===== src/rtl/fetch_sequencer.sv =====
// Instruction fetch/issue unit: drives the synchronous imem read port and presents instructions.
// Define INSTR_COUNT_EN to add the retired_count output and its counter.
module fetch_sequencer #(
   parameter int unsigned ADDR_W  = 10,
   parameter int unsigned INSTR_W = 24
) (
   input  logic               clk,
   input  logic               reset,
   input  logic               start,
   input  logic               stall,
   input  logic               pc_src,
   input  logic [ADDR_W-1:0]  branch_target,
   input  logic               finish,
   output logic               imem_rd,
   output logic [ADDR_W-1:0]  imem_addr,
   input  logic [INSTR_W-1:0] imem_data,
   output logic [INSTR_W-1:0] instr,
   output logic [5:0]         opcode,
   output logic               instr_valid,
   output logic [ADDR_W-1:0]  pc,
   output logic               busy,
   output logic               done
`ifdef INSTR_COUNT_EN
   ,
   output logic [31:0]        retired_count
`endif
);

   typedef enum logic [1:0] {StIdle, StFill, StRun, StHalt} state_e;

   state_e               state_q, state_d;
   logic [ADDR_W-1:0]    fpc_q, fpc_d;
   logic [ADDR_W-1:0]    ipc_q, ipc_d;
   logic                 pend_q, pend_d;
   logic [INSTR_W-1:0]   instr_q, instr_d;
   logic [ADDR_W-1:0]    pc_q, pc_d;
   logic                 valid_q, valid_d;
   logic                 done_q, done_d;

   always_ff @(posedge clk or negedge reset) begin
      if (!reset) begin
         state_q <= StIdle;
         fpc_q   <= '0;
         ipc_q   <= '0;
         pend_q  <= 1'b0;
         instr_q <= '0;
         pc_q    <= '0;
         valid_q <= 1'b0;
         done_q  <= 1'b0;
      end else begin
         state_q <= state_d;
         fpc_q   <= fpc_d;
         ipc_q   <= ipc_d;
         pend_q  <= pend_d;
         instr_q <= instr_d;
         pc_q    <= pc_d;
         valid_q <= valid_d;
         done_q  <= done_d;
      end
   end

   always_comb begin
      state_d = state_q;
      fpc_d   = fpc_q;
      ipc_d   = ipc_q;
      pend_d  = pend_q;
      instr_d = instr_q;
      pc_d    = pc_q;
      valid_d = valid_q;
      done_d  = done_q;
      imem_rd = 1'b0;
      case (state_q)
         StIdle, StHalt: begin
            if (start) begin
               state_d = StFill;
               fpc_d   = '0;
               done_d  = 1'b0;
            end
         end
         StFill, StRun: begin
            if (!stall) begin
               if (valid_q && finish) begin
                  state_d = StHalt;
                  pend_d  = 1'b0;
                  valid_d = 1'b0;
                  done_d  = 1'b1;
               end else if (valid_q && pc_src) begin
                  // Drop the in-flight fetch; the target is issued next cycle.
                  fpc_d   = branch_target;
                  pend_d  = 1'b0;
                  valid_d = 1'b0;
               end else begin
                  imem_rd = 1'b1;
                  ipc_d   = fpc_q;
                  fpc_d   = fpc_q + ADDR_W'(1);
                  pend_d  = 1'b1;
                  state_d = StRun;
                  if (state_q == StRun) begin
                     if (pend_q) begin
                        instr_d = imem_data;
                        pc_d    = ipc_q;
                        valid_d = 1'b1;
                     end else begin
                        valid_d = 1'b0;
                     end
                  end
               end
            end
         end
         default: state_d = StIdle;
      endcase
   end

   assign imem_addr   = fpc_q;
   assign instr       = instr_q;
   assign opcode      = instr_q[INSTR_W-1 -: 6];
   assign instr_valid = valid_q;
   assign pc          = pc_q;
   assign busy        = (state_q == StFill) || (state_q == StRun);
   assign done        = done_q;

`ifdef INSTR_COUNT_EN
   logic [31:0] cnt_q;
   logic        start_acc;
   logic        retire;

   assign start_acc = start && ((state_q == StIdle) || (state_q == StHalt));
   assign retire    = busy && !stall && valid_q;

   always_ff @(posedge clk or negedge reset) begin
      if (!reset) begin
         cnt_q <= '0;
      end else if (start_acc) begin
         cnt_q <= '0;
      end else if (retire) begin
         cnt_q <= cnt_q + 32'd1;
      end
   end

   assign retired_count = cnt_q;
`endif

endmodule


===== config.mk =====
export PLATFORM = ihp-sg13g2
export DESIGN_NAME = fetch_sequencer
export DESIGN_NICKNAME = d
export VERILOG_FILES = /design/src/rtl/fetch_sequencer.sv
export SDC_FILE = /design/constraint.sdc
export NUM_CORES = 1
export LEC_CHECK = 0
export ABC_AREA = 0
export BUFFER_PORTS_ARGS = -buffer_cell sg13g2_buf_1
export CAP_MARGIN = 20
export CORE_MARGIN = 20
export CORE_UTILIZATION = 55
export CTS_BUF_LIST = sg13g2_buf_8
export DETAILED_ROUTE_END_ITERATION = 7
export PLACE_DENSITY = 0.87
export SLEW_MARGIN = 30
export SYNTH_ARGS = -nofsm -noshare
export SYNTH_HDL_FRONTEND = slang
export SYNTH_SLANG_ARGS = --single-unit

===== constraint.sdc =====
create_clock -name clk -period 1.6 [get_ports clk]
set_input_delay 0.08 -clock clk [delete_from_list [all_inputs] [get_ports clk]]
set_output_delay 0.08 -clock clk [all_outputs]
set_load 0.02 [all_outputs]

===== ihp-sg13g2_excerpts/config.mk =====
# Excerpt of ihp-sg13g2/config.mk
# The design's config.mk overrides what is set with ?=.
export DONT_USE_CELLS += \
sg13g2_lgcp_1 \
sg13g2_sighold \
sg13g2_slgcp_1 \
sg13g2_dfrbp_2
export CORE_MARGIN ?= 17.5
export PLACE_DENSITY ?= 0.65
export MIN_ROUTING_LAYER    ?= Metal2
export MAX_ROUTING_LAYER    ?= Metal5

===== ihp-sg13g2_excerpts/tech.lef =====
# Excerpt of ihp-sg13g2/lef/sg13g2_tech.lef
LAYER Metal1
  TYPE ROUTING ;
  DIRECTION HORIZONTAL ;
  PITCH 0.42 ;
  WIDTH 0.16 ;
END Metal1
LAYER Metal2
  TYPE ROUTING ;
  DIRECTION VERTICAL ;
  PITCH 0.48 ;
  WIDTH 0.20 ;
END Metal2
LAYER Metal3
  TYPE ROUTING ;
  DIRECTION HORIZONTAL ;
  PITCH 0.42 ;
  WIDTH 0.20 ;
END Metal3
LAYER Metal4
  TYPE ROUTING ;
  DIRECTION VERTICAL ;
  PITCH 0.48 ;
  WIDTH 0.20 ;
END Metal4
LAYER Metal5
  TYPE ROUTING ;
  DIRECTION HORIZONTAL ;
  PITCH 0.42 ;
  WIDTH 0.20 ;
END Metal5
# Excerpt of ihp-sg13g2/lef/sg13g2_stdcell.lef
SITE CoreSite
  CLASS CORE ;
  SIZE 0.48 BY 3.78 ;
END CoreSite

===== ihp-sg13g2_excerpts/setRC.tcl =====
# Excerpt of ihp-sg13g2/setRC.tcl
# Resistance in kohm and capacitance in pF, per um of wire. Final timing uses extracted values instead.
set_layer_rc -layer Metal2 -resistance 2.53519E-03 -capacitance 1.69121E-04
set_layer_rc -layer Metal3 -resistance 1.54329E-03 -capacitance 1.82832E-04
set_layer_rc -layer Metal4 -resistance 6.31424E-04 -capacitance 1.66454E-04
set_layer_rc -layer Metal5 -resistance 6.84051E-04 -capacitance 8.57431E-05
set_wire_rc -signal -resistance 2.07259E-03 -capacitance 1.73072E-04
set_wire_rc -clock -resistance 2.48603E-03 -capacitance 1.44812E-04

===== ihp-sg13g2_excerpts/cells.lib =====
/* Excerpt of the cell library that the flow read, with its values unchanged. It holds, for a
   selection of cell families, the type with the most total area after synthesis of run 1. Some
   cells of the worst setup path after layout of run 1 are included. Some of that path's arcs have
   their delay table, with only the index points near the path's slews and loads. Other cells,
   attributes and tables are omitted. */
/* ihp-sg13g2/lib/sg13g2_stdcell_typ_1p20V_25C.lib */
library (sg13g2_stdcell_typ_1p20V_25C) {
  delay_model : table_lookup;
  capacitive_load_unit (1,pf);
  leakage_power_unit : "1pW";
  time_unit : "1ns";
  voltage_unit : "1V";
  nom_temperature : 25;
  nom_voltage : 1.2;
  operating_conditions (sg13g2_stdcell_typ_1p20V_25C) {
    process : 1;
    temperature : 25;
    voltage : 1.2;
  }
  lu_table_template (TIMING_DELAY_7x7ds1) {
    variable_1 : input_net_transition;
    variable_2 : total_output_net_capacitance;
  }
  cell (sg13g2_a21oi_1) {
    area : 9.072;
    cell_leakage_power : 114.477;
    pin (Y) {
      direction : "output";
      function : "!((A1*A2)+B1)";
    }
    pin (A1) {
      direction : "input";
      capacitance : 0.00301392;
    }
    pin (A2) {
      direction : "input";
      capacitance : 0.00304949;
    }
    pin (B1) {
      direction : "input";
      capacitance : 0.00287829;
    }
  }
  cell (sg13g2_buf_1) {
    area : 7.2576;
    pin (X) {
      direction : "output";
      function : "A";
      timing () {
        related_pin : "A";
        timing_sense : positive_unate;
        timing_type : combinational;
        cell_fall (TIMING_DELAY_7x7ds1) {
          index_1 ("0.174, 0.3294, 0.6408");
          index_2 ("0.0234, 0.039");
          values ( \
            "0.163464, 0.198522", \
            "0.194589, 0.229552", \
            "0.237272, 0.27227" \
          );
        }
      }
    }
    pin (A) {
      direction : "input";
      capacitance : 0.00226339;
    }
  }
  cell (sg13g2_dfrbpq_1) {
    area : 48.9888;
    cell_leakage_power : 510.516;
    pin (Q) {
      direction : "output";
      function : "IQ";
      timing () {
        related_pin : "CLK";
        timing_sense : non_unate;
        timing_type : rising_edge;
        cell_rise (TIMING_DELAY_7x7ds1) {
          index_1 ("0.0186, 0.0966");
          index_2 ("0.0234, 0.039");
          values ( \
            "0.221556, 0.264872", \
            "0.259702, 0.303134" \
          );
        }
      }
    }
    pin (CLK) {
      direction : "input";
      capacitance : 0.00276968;
    }
    pin (D) {
      direction : "input";
      capacitance : 0.00141962;
    }
    pin (RESET_B) {
      direction : "input";
      capacitance : 0.00508666;
    }
    ff (IQ,IQN) {
      clear : "RESET_B'";
      clocked_on : "CLK";
      next_state : "D";
    }
  }
  cell (sg13g2_inv_4) {
    area : 10.8864;
    pin (Y) {
      direction : "output";
      function : "!(A)";
      timing () {
        related_pin : "A";
        timing_sense : negative_unate;
        timing_type : combinational;
        cell_rise (TIMING_DELAY_7x7ds1) {
          index_1 ("0.0966, 0.174");
          index_2 ("0.001, 0.0936");
          values ( \
            "0.031066, 0.126824", \
            "0.0379709, 0.16034" \
          );
        }
      }
    }
    pin (A) {
      direction : "input";
      capacitance : 0.0112211;
    }
  }
  cell (sg13g2_mux2_1) {
    area : 18.144;
    cell_leakage_power : 246.339;
    pin (X) {
      direction : "output";
      function : "(!S*A0)+(S*A1)";
    }
    pin (A0) {
      direction : "input";
      capacitance : 0.00278055;
    }
    pin (A1) {
      direction : "input";
      capacitance : 0.00288461;
    }
    pin (S) {
      direction : "input";
      capacitance : 0.00505031;
    }
  }
  cell (sg13g2_nand2_1) {
    area : 7.2576;
    cell_leakage_power : 81.2456;
    pin (Y) {
      direction : "output";
      function : "!(A*B)";
    }
    pin (A) {
      direction : "input";
      capacitance : 0.00288593;
    }
    pin (B) {
      direction : "input";
      capacitance : 0.00297812;
    }
  }
  cell (sg13g2_nand3_1) {
    area : 9.072;
    pin (Y) {
      direction : "output";
      function : "!(A*B*C)";
      timing () {
        related_pin : "B";
        timing_sense : negative_unate;
        timing_type : combinational;
        cell_fall (TIMING_DELAY_7x7ds1) {
          index_1 ("0.0186, 0.0966");
          index_2 ("0.001, 0.0234");
          values ( \
            "0.0533148, 0.188643", \
            "0.0793009, 0.223065" \
          );
        }
      }
    }
    pin (A) {
      direction : "input";
      capacitance : 0.00287977;
    }
    pin (B) {
      direction : "input";
      capacitance : 0.00300949;
    }
    pin (C) {
      direction : "input";
      capacitance : 0.00297917;
    }
  }
  cell (sg13g2_o21ai_1) {
    area : 9.072;
    cell_leakage_power : 126.64;
    pin (Y) {
      direction : "output";
      function : "!((A1+A2)*B1)";
    }
    pin (A1) {
      direction : "input";
      capacitance : 0.00337155;
    }
    pin (A2) {
      direction : "input";
      capacitance : 0.0033406;
    }
    pin (B1) {
      direction : "input";
      capacitance : 0.00320963;
    }
  }
  cell (sg13g2_xnor2_1) {
    area : 14.5152;
    pin (Y) {
      direction : "output";
      function : "!(A^B)";
      timing () {
        related_pin : "A";
        timing_sense : non_unate;
        timing_type : combinational;
        cell_fall (TIMING_DELAY_7x7ds1) {
          index_1 ("0.0966, 0.174");
          index_2 ("0.001, 0.0234, 0.039, 0.0648");
          values ( \
            "0.0771565, 0.180533, 0.245791, 0.352727", \
            "0.0959418, 0.212407, 0.280224, 0.388321" \
          );
        }
      }
    }
    pin (A) {
      direction : "input";
      capacitance : 0.00562179;
    }
    pin (B) {
      direction : "input";
      capacitance : 0.00508831;
    }
  }
}

# == The excerpt's cells in the synthesized netlist of run 1 ==
# synth_cells_by_type
lib_cell,n,area_um2
dfrbpq_1,59,2890.3
mux2_1,42,762.0
o21ai_1,20,181.4
a21oi_1,14,127.0
nand2_1,15,108.9
buf_1,6,43.5
nand3_1,3,27.2
xnor2_1,1,14.5
inv_4,1,10.9
other types (16),64,654.8
total,225,4820.7

# == Cell delays on the worst setup path of the routed design of run 1 ==
# Extracted parasitics: loads include the wires, and delays are computed at the effective capacitance, not at the whole load.
# layout_path_start
kind,reg-to-output
launch_clock_arrival_ns,0.2183
# layout_path_arcs
lib_cell,pins,edges,input_wire_delay_ns,input_slew_ns,output_load_pF,cell_delay_ns,t_out_ns
dfrbpq_1,CLK->Q,rise->rise,0.0000,0.0282,0.0254,0.2318,0.4501
xnor2_1,A->Y,rise->fall,0.0002,0.1091,0.0269,0.2002,0.6506
inv_4,A->Y,fall->rise,0.0001,0.1719,0.0375,0.0854,0.7361
nand3_1,B->Y,rise->fall,0.0004,0.0702,0.0193,0.1854,0.9220
buf_1,A->X,fall->fall,0.0002,0.1882,0.0304,0.1818,1.1040
inv_1,A->Y,fall->rise,0.0003,0.1012,0.0038,0.0515,1.1558
buf_1,A->X,rise->rise,0.0000,0.0392,0.0252,0.1291,1.2849
# layout_capture
arrival_ns,1.2854
required_time_ns,1.5200
path_slack_ns,0.2346

==> results of run 1 <==
cell families (layout without fill, tap and decap cells):
kind of cell	count (synthesis)	after routing	synth area share [%]
DFF	59	59	60.0
AOI/OAI and AO/OA	48	48	9.89
and+or+nand+nor	48	48	9.15
muxes	42	42	15.8
buffers and inverters	27	152	4.89
xor gates and xnor gates	1	1	0.301
power groups by stage:
stage	Sequential, mW	Combinational [mW]	Clock (mW)
6_report	3.05	1.56	1.19
5_1_grt	3.10	1.70	1.27
4_1_cts	3.06	1.59	1.21
3_5_place_dp	3.07	1.57	0
3_3_place_gp	3.04	1.53	0
2_1_floorplan	3.26	0.862	0
synth_stat cells:
library cell,count,share of area [%]
dfrbpq_1,59,60
mux2_1,42,16
o21ai_1,20,3.8
nand2_1,15,2.3
a21oi_1,14,2.6
inv_1,10,1.1
a21o_1,9,2.4
nor2_1,9,1.4
buf_1,6,0.90
a22oi_1,5,1.1
buf_2,5,0.94
nor3_1,5,0.94
buf_4,4,1.2
and4_1,3,0.90
nand3_1,3,0.56
nand4_1,3,0.68
or4_1,3,0.90
and2_1,2,0.38
and3_1,2,0.53
buf_8,1,0.49
inv_4,1,0.23
nand2b_1,1,0.19
nor2b_1,1,0.19
or3_1,1,0.26
xnor2_1,1,0.30
per-layer routing:
layer   wire, um  up-vias  share of wire [%]  track usage, %
Metal2      5440      912                 56            21.3
Metal4       266        0                2.7               0
Metal5         0        -                  0               0
Metal1         -     1095                  -               -
Metal3      4010       45                 41            11.5
worst paths after layout:
path / start / to / slack [ns] / cells after the start
worst min-delay path: imem_data[10] / instr[10]$_DFFE_PN0P_ / 0.05 / 2
min in group asynchronous: reset / instr[3]$_DFFE_PN0P_ / 0.17 / 1
max in group asynchronous: reset / instr[19]$_DFFE_PN0P_ / 0.97 / 3
worst min register to register: ipc_q[5]$_DFFE_PN0P_ / ipc_q[5]$_DFFE_PN0P_ / 0.28 / 2
worst max register to register: state_q[1]$_DFFE_PN0P_ / ipc_q[4]$_DFFE_PN0P_ / 0.29 / 6
worst max-delay path: state_q[1]$_DFFE_PN0P_ / imem_rd / 0.23 / 6
metrics by stage:
step                      instance area (um^2)  utilization, %  total power [mW]
after global routing                      5950            70.4              6.07
after CTS                                 5950            70.4              5.85
after floorplan                           4820               -              4.12
after detailed placement                  5520            65.3              4.65
after global placement                    5520            65.3              4.57
final                                     5950            70.4              5.80
cells in the final DEF (no fill, tap or decap):
| cell type | count |
|---|---|
| a21o_1 | 9 |
| a21oi_1 | 14 |
| a22oi_1 | 5 |
| and2_1 | 2 |
| and3_1 | 2 |
| and4_1 | 3 |
| buf_1 | 117 |
| buf_2 | 2 |
| buf_8 | 17 |
| dfrbpq_1 | 59 |
| inv_1 | 15 |
| inv_4 | 1 |
| mux2_1 | 42 |
| nand2_1 | 15 |
| nand2b_1 | 1 |
| nand3_1 | 3 |
| nand4_1 | 3 |
| nor2_1 | 9 |
| nor2b_1 | 1 |
| nor3_1 | 5 |
| o21ai_1 | 20 |
| or3_1 | 1 |
| or4_1 | 3 |
| xnor2_1 | 1 |
state kept, by name, summed over array words and instances, names as in the netlist:
| name | cells |
|---|---|
| done | 1 |
| state_q | 2 |
| imem_addr | 10 |
| pend_q | 1 |
| instr_valid | 1 |
| pc | 10 |
| instr | 24 |
| ipc_q | 10 |
layout make-up:
class | instances | area [um^2] | share of cell area [%]
clock buffer | 17 | 401 | 6.74
timing repair buffer | 119 | 867 | 14.6
multi-input combinational | 139 | 1690 | 28.5
inverter | 11 | 65.3 | 1.10
clock inverter | 5 | 27.2 | 0.458
sequential | 59 | 2890 | 48.6
==> impl_metrics.env, run 1 <==
export IMPL_synth_seq_cells=59
export IMPL_synthCells=225
export IMPL_port_buffers=93
export IMPL_cellInternalPower_mw=4.23
export IMPL_cts_hold_buf=0
export IMPL_rsz0062_at_grt="no"
export IMPL_fin_setup_tns_ns=0
export IMPL_swShare_pct=27.1
export IMPL_die_area_mm2=0.0179
export IMPL_seqPwrFrac_pct=52.6
export IMPL_path_class="flop to output pin"
export IMPL_core_area_mm2=0.00845
export IMPL_path_buf_inv=4
export IMPL_nets=387
export IMPL_min_path_type="input port to flop"
export IMPL_final_setup_viol_count=0
export IMPL_drv_fanout=1
export IMPL_drtAntennaViolNets=0
export IMPL_first_global_vias=2166
export IMPL_area_growth_pct=23.3
export IMPL_cp_slowest_cell="dfrbpq_1"
export IMPL_p_leak_nw=197
export IMPL_die_x_um=134
export IMPL_first_pass_iters=4
export IMPL_synth_cell_types=25
export IMPL_power_density_mw_per_mm2=976
export IMPL_io_pins=94
export IMPL_netSwitchingPower_mw=1.57
export IMPL_drc=0
export IMPL_stdcell_count=350
export IMPL_vias_per_cell=5.86
export IMPL_yosysWarnings=1
export IMPL_grt_antenna_before_repair=0
export IMPL_wl_um=9710
export IMPL_htreeDepth=4
export IMPL_startpoint_type="flop"
export IMPL_die_y_um=134
export IMPL_fin_ws_ns=0.235
export IMPL_syn_area_mm2=0.00482
export IMPL_clk_latency_ns=0.22
export IMPL_grt_overflow=0
export IMPL_clockRootBuffer="buf_8"
export IMPL_grt_pass1_wl_um=15100
export IMPL_clkTransAtPathRegs_ns=0.03
export IMPL_drt_iter0_markers=158
export IMPL_start_util_pct=57.1
export IMPL_dpl_hpwl_um=7820
export IMPL_period_share_pct=85.3
export IMPL_avgSynthCellArea_um2=21.4
export IMPL_gp_congestion=0.540
export IMPL_crit_top_cell="buf_1"
export IMPL_fin_hold_ws_ns=0.0476
export IMPL_fmax_mhz=732
export IMPL_ys_seq_area_share_pct=60.0
export IMPL_diodes=0
export IMPL_grt_max_degree=17
export IMPL_crit_path_end_kind="output pin"
export IMPL_dr_total_vias=2052
export IMPL_violations="fanout limit"
export IMPL_max_stage_delay_ns=0.23
export IMPL_numCtsBuffers=17
export IMPL_clock_path_buffers=2
export IMPL_post_cts_setup_buffers=0
export IMPL_dp_cells=328
export IMPL_min_period_ns=1.37
export IMPL_wl_per_cell_um=27.7
export IMPL_cp_arrival_ns=1.29
export IMPL_crit_fanout=8
export IMPL_p_clk_share_pct=20.5
export IMPL_nWellTaps=0
export IMPL_maxSlewHeadroom_pct=85.3
export IMPL_power_share_combinational_pct=26.9
export IMPL_finalMaxSlewViolations=0
export IMPL_fillers=374
export IMPL_tightest_slew_ns=0.369
export IMPL_peakVddDrop_v=0.00771
export IMPL_hold_viol=0
export IMPL_synth_nets=265
export IMPL_cp_cell_sequence="xnor2_1, inv_4, nand3_1, buf_1, inv_1, buf_1"
export IMPL_drive_above_1_share_pct=5.71
export IMPL_cts_sinks=59
export IMPL_cts_tree="built"
export IMPL_place_ws_ns=0.311
export IMPL_critPathRequiredTime_ns=1.52
export IMPL_status="complete, but fails checks"
export IMPL_grt_usage_pct=7.87
export IMPL_drv_cap=0
export IMPL_ctsResizeCount=0
export IMPL_skew_ns=0.00388
export IMPL_cpLargestDelayFamily="buffers and inverters"
export IMPL_rows=24
No activity file was read; power rests on OpenSTA's default activity.
==> run 2: changes to the inputs <==
Settings changed: CORE_UTILIZATION 55 to 45, PLACE_DENSITY 0.87 to 0.73.
Clock period 1.6 ns to 1.7 ns, I/O delays scaled along.
==> run 2 against run 1 <==
  * The run still ends with fanout limit unresolved
  * Setup slack gained 0.069 ns
  * Routed wire length decreased by 3.1%
  * First-iteration DRC count is 25% lower
  * Clock power is 6% lower
  * Power shrank 6.3%
  * Via count down 1.9%
  * Die area up 15%
  * Register-to-register slack better by 0.12 ns
  * Largest power group unchanged
==> impl_metrics.env, run 2 (synthesis gave the netlist of run 1 again) <==
export IMPL_status="complete, but fails checks"
export IMPL_violations="fanout limit"
export IMPL_hp_start="imem_data[10]"
export IMPL_finalMaxSlewViolations=0
export IMPL_diodes=0
export IMPL_first_global_vias=2189
export IMPL_drv_fanout=1
export IMPL_tightest_slew_ns=0.378
export IMPL_stdcell_count=348
export IMPL_drv_cap=0
export IMPL_crit_path_end_kind="output pin"
export IMPL_clockRootBuffer="buf_8"
export IMPL_nets=385
export IMPL_seqPwrFrac_pct=52.5
export IMPL_post_cts_setup_buffers=0
export IMPL_path_class="flop to output pin"
export IMPL_period_share_pct=82.1
export IMPL_cp_slowest_cell="dfrbpq_1"
export IMPL_drt_iter0_markers=118
export IMPL_min_to="instr[10]$_DFFE_PN0P_"
export IMPL_grt_antenna_before_repair=0
export IMPL_path_buf_inv=4
export IMPL_fin_setup_tns_ns=0
export IMPL_maxSlewHeadroom_pct=84.9
export IMPL_grt_max_degree=17
export IMPL_cts_sinks=59
export IMPL_timing_rr_end="imem_addr[3]$_DFFE_PN0P_"
export IMPL_gp_congestion=0.521
export IMPL_dr_total_vias=2012
export IMPL_final_setup_viol_count=0
export IMPL_peakVddDrop_v=0.00965
export IMPL_fin_hold_ws_ns=0.0500
export IMPL_crit_fanout=8
export IMPL_r2r_cells=6
export IMPL_reg2reg_from="state_q[1]$_DFFE_PN0P_"
export IMPL_startpoint_type="flop"
export IMPL_power_share_combinational_pct=26.9
export IMPL_mostFrequentLayoutCells="114 x buf_1, 59 x dfrbpq_1, 42 x mux2_1"
export IMPL_netSwitchingPower_mw=1.46
export IMPL_wl_per_cell_um=27.1
export IMPL_cp_arrival_ns=1.31
export IMPL_largest_reg_flops=24
export IMPL_p_total_mw=5.44
export IMPL_drtAntennaViolNets=0
export IMPL_clock_path_buffers=2
export IMPL_clkTransAtPathRegs_ns=0.03
export IMPL_nWellTaps=0
export IMPL_fin_ws_ns=0.304
export IMPL_cts_hold_buf=0
export IMPL_die_area_mm2=0.0206
export IMPL_critPathRequiredTime_ns=1.62
export IMPL_final_area_mm2=0.00593
export IMPL_vias_per_cell=5.78
export IMPL_drive_above_1_share_pct=6.03
export IMPL_whs_path_depth=2
export IMPL_max_stage_delay_ns=0.23
export IMPL_crit_top_cell="buf_1"
export IMPL_final_common_cell="buf_1"
export IMPL_cellInternalPower_mw=3.98
export IMPL_place_ws_ns=0.391
export IMPL_power_density_mw_per_mm2=917
export IMPL_start_util_pct=47.5
export IMPL_utilization_pct=58.5
export IMPL_grt_pass1_wl_um=14300
export IMPL_first_pass_iters=4
export IMPL_p_leak_nw=299
export IMPL_min_path_type="input port to flop"
export IMPL_hold_viol=0
export IMPL_numCtsBuffers=17
export IMPL_ctsResizeCount=0
export IMPL_placed_area_mm2=0.00550
export IMPL_dpl_hpwl_um=7610
export IMPL_rsz0062_at_grt="no"
export IMPL_wl_um=9410
export IMPL_grt_overflow=0
export IMPL_cts_tree="built"
export IMPL_cpLargestDelayFamily="buffers and inverters"
export IMPL_skew_ns=0.00411
export IMPL_area_growth_pct=23.1
export IMPL_swShare_pct=26.8
export IMPL_p_clk_share_pct=20.6
export IMPL_io_pins=94
export IMPL_drc=0
export IMPL_htreeDepth=4
export IMPL_grt_usage_pct=6.53
export IMPL_die_y_um=144
export IMPL_reg2reg_slack_ns=0.41
export IMPL_startpoint="state_q[1]$_DFFE_PN0P_"
export IMPL_fillers=547
export IMPL_rows=26
export IMPL_die_x_um=144
export IMPL_dp_cells=326
export IMPL_min_period_ns=1.40
export IMPL_fmax_mhz=716
export IMPL_cp_cell_sequence="xnor2_1, inv_4, nand3_1, buf_1, inv_1, buf_1"
export IMPL_port_buffers=93
export IMPL_clk_latency_ns=0.22
export IMPL_core_area_mm2=0.0101
==> run 2: worst register-to-register path: cells and delay by family (launching register included) <==
family	cells	stage delay [ns]
AO/OA/AOI/OAI	2	0.25
XOR/XNOR	1	0.21
buffers and inverters	2	0.29
flip-flops	1	0.23
AND/OR/NAND/NOR	1	0.20
==> run 2: worst max path at each step <==
stage                               endpoint  slack (ns)  depth (start not counted)
global placement    imem_addr[8]$_DFFE_PN0P_        0.42                          6
floorplan           imem_addr[5]$_DFFE_PN0P_        0.65                          7
detailed placement  imem_addr[3]$_DFFE_PN0P_        0.39                          6
finish                               imem_rd        0.30                          6
global route                         imem_rd        0.14                          6
CTS                                  imem_rd        0.26                          6
==> run 2: per-layer routing <==
| layer | up-vias | GRT usage [%] | routed length (um) |
|---|---|---|---|
| Metal1 | 1083 | - | - |
| Metal2 | 902 | 16.0 | 4860 |
| Metal3 | 27 | 10.7 | 4370 |
| Metal4 | 0 | 0 | 181 |
| Metal5 | - | 0 | 0 |
==> run 2: cell type report <==
type	instances	area (um^2)	area share, %
clock buffer	17	401	6.76
clock inverter	5	27.2	0.459
inverter	11	65.3	1.10
multi-input combinational	139	1690	28.6
sequential	59	2890	48.7
timing repair buffer	117	855	14.4
==> run 2: power by group through the flow <==
stage | Clock [mW] | Combinational [mW] | Sequential, mW
3_5_place_dp | 0 | 1.49 | 2.88
4_1_cts | 1.14 | 1.49 | 2.86
5_1_grt | 1.20 | 1.61 | 2.91
3_3_place_gp | 0 | 1.46 | 2.86
2_1_floorplan | 0 | 0.811 | 3.07
6_report | 1.12 | 1.46 | 2.86
==> run 3: changes to the inputs <==
Settings changed: PLACE_DENSITY 0.73 to 0.76.
Clock period 1.7 ns to 1.15 ns, I/O delays scaled along.
==> run 3 against run 2 <==
  * The run still ends with fanout limit unresolved
  * Core utilization is 1.4 points higher
  * Global-route usage is 0.23 points higher
  * Cell count is 2.9% higher
  * Combinational power is 59% higher
  * Sequential share of layout area is 1.1 points lower
  * First-iteration DRC count is 21% lower
  * Die area stayed put
  * Hold slack worse by 0.023 ns
  * Register-to-register slack worse by 0.37 ns
  * Critical endpoint is now ipc_q[1]$_DFFE_PN0P_
  * Largest cell class unchanged
  * Highest routed layer unchanged
==> impl_metrics.env, run 3 (synthesis gave the netlist of run 1 again) <==
export IMPL_tightest_slew_ns=0.200
export IMPL_port_buffers=93
export IMPL_nets=395
export IMPL_fin_setup_tns_ns=0
export IMPL_gp_congestion=0.531
export IMPL_crit_fanout=6
export IMPL_area_growth_pct=26.1
export IMPL_drtAntennaViolNets=0
export IMPL_drv_cap=0
export IMPL_critPathRequiredTime_ns=1.25
export IMPL_wl_per_cell_um=27.7
export IMPL_final_area_mm2=0.00608
export IMPL_wl_um=9910
export IMPL_hold_viol=0
export IMPL_htreeDepth=4
export IMPL_dr_total_vias=2078
export IMPL_peakVddDrop_v=0.0107
export IMPL_min_path_type="input port to flop"
export IMPL_grt_usage_pct=6.76
export IMPL_first_global_vias=2314
export IMPL_mostFrequentLayoutCells="115 x buf_1, 57 x dfrbpq_1, 42 x mux2_1"
export IMPL_stdcell_count=358
export IMPL_numCtsBuffers=17
export IMPL_dp_cells=333
export IMPL_p_leak_nw=296
export IMPL_clockRootBuffer="buf_8"
export IMPL_p_total_mw=8.24
export IMPL_die_area_mm2=0.0206
export IMPL_start_util_pct=47.5
export IMPL_die_y_um=144
export IMPL_cts_tree="built"
export IMPL_clk_latency_ns=0.22
export IMPL_multiInputGateArea_mm2=0.00169
export IMPL_final_setup_viol_count=0
export IMPL_finalMaxSlewViolations=0
export IMPL_period_share_pct=96.2
export IMPL_grt_max_degree=17
export IMPL_fmax_mhz=904
export IMPL_core_area_mm2=0.0101
export IMPL_min_period_ns=1.11
export IMPL_status="complete, but fails checks"
export IMPL_drive_above_1_share_pct=9.22
export IMPL_placed_area_mm2=0.00560
export IMPL_largest_reg_flops=24
export IMPL_ff_latch_area_mm2=0.00289
export IMPL_diodes=0
export IMPL_drc=0
export IMPL_grt_pass1_wl_um=15000
export IMPL_first_pass_iters=4
export IMPL_skew_ns=0.00354
export IMPL_rsz0062_at_grt="yes"
export IMPL_nWellTaps=0
export IMPL_clkTransAtPathRegs_ns=0.03
export IMPL_fillers=512
export IMPL_crit_path_end_kind="flop"
export IMPL_maxSlewHeadroom_pct=92.0
export IMPL_die_x_um=144
export IMPL_final_common_cell="buf_1"
export IMPL_grt_antenna_before_repair=0
export IMPL_violations="fanout limit"
export IMPL_power_density_mw_per_mm2=1360
export IMPL_clock_path_buffers=2
export IMPL_dpl_hpwl_um=7920
export IMPL_rows=26
export IMPL_path_class="flop to flop"
export IMPL_cp_arrival_ns=1.21
export IMPL_startpoint_type="flop"
export IMPL_drv_fanout=1
export IMPL_io_pins=94
export IMPL_grt_overflow=0
export IMPL_vias_per_cell=5.80
export IMPL_cts_hold_buf=0
export IMPL_cts_sinks=59
export IMPL_drt_iter0_markers=93
run 3: power by group:
part	total, mW	internal, mW	switching, mW
clock	1.67	1.08	0.588
sequential	4.24	3.91	0.329
combinational	2.32	1.00	1.32
total	8.24	6.00	2.24
run 3: path summary, 6_finish.rpt:
check	from	cells after the start	slack, ns	endpoint
max	state_q[1]$_DFFE_PN0P_	7	0.04	ipc_q[1]$_DFFE_PN0P_
min	imem_data[6]	2	0.03	instr[6]$_DFFE_PN0P_
max reg2reg	state_q[1]$_DFFE_PN0P_	7	0.04	ipc_q[1]$_DFFE_PN0P_
min reg2reg	ipc_q[5]$_DFFE_PN0P_	2	0.29	ipc_q[5]$_DFFE_PN0P_
max in group asynchronous	reset	3	0.58	instr[13]$_DFFE_PN0P_
min in group asynchronous	reset	1	0.17	imem_addr[9]$_DFFE_PN0P_
run 3: layer usage:
metal   wire length [um]  track usage, %
Metal5                 0               0
Metal4                86               0
Metal3              4890            11.7
Metal2              4930            15.8
run 3: timing repair:
item,CTS,global route
resized for setup,5,4
pin swaps,2,1
setup buffers,2,2
endpoints found under the setup margin,1,6
run 3: area by class of cell:
type / instances / area share, %
clock buffers: 17 / 6.60
clock inverters: 5 / 0.448
inverters: 11 / 1.10
multi-input cells: 139 / 27.9
flip-flops and latches: 59 / 47.6
repair buffers: 127 / 16.4
run 3: stage by stage:
| stage | hold WS (ns) | utilization [%] | worst slack (ns) |
|---|---|---|---|
| 2_1_floorplan | 0.130 | - | 0.0966 |
| 3_3_place_gp | 0.249 | 55.2 | 0.0820 |
| 3_5_place_dp | 0.249 | 55.2 | 0.0489 |
| 4_1_cts | 0.0166 | 59.6 | 0.00881 |
| 5_1_grt | 0.0150 | 59.9 | -0.0154 |
| 6_report | 0.0273 | 59.9 | 0.0434 |
run 3: worst max-delay path, cell delays in order (launching register included):
cell      delay (ns)
dfrbpq_2        0.21
xnor2_1         0.16
inv_4           0.06
nand3_1         0.05
buf_2           0.10
buf_1           0.09
buf_1           0.14
mux2_1          0.18
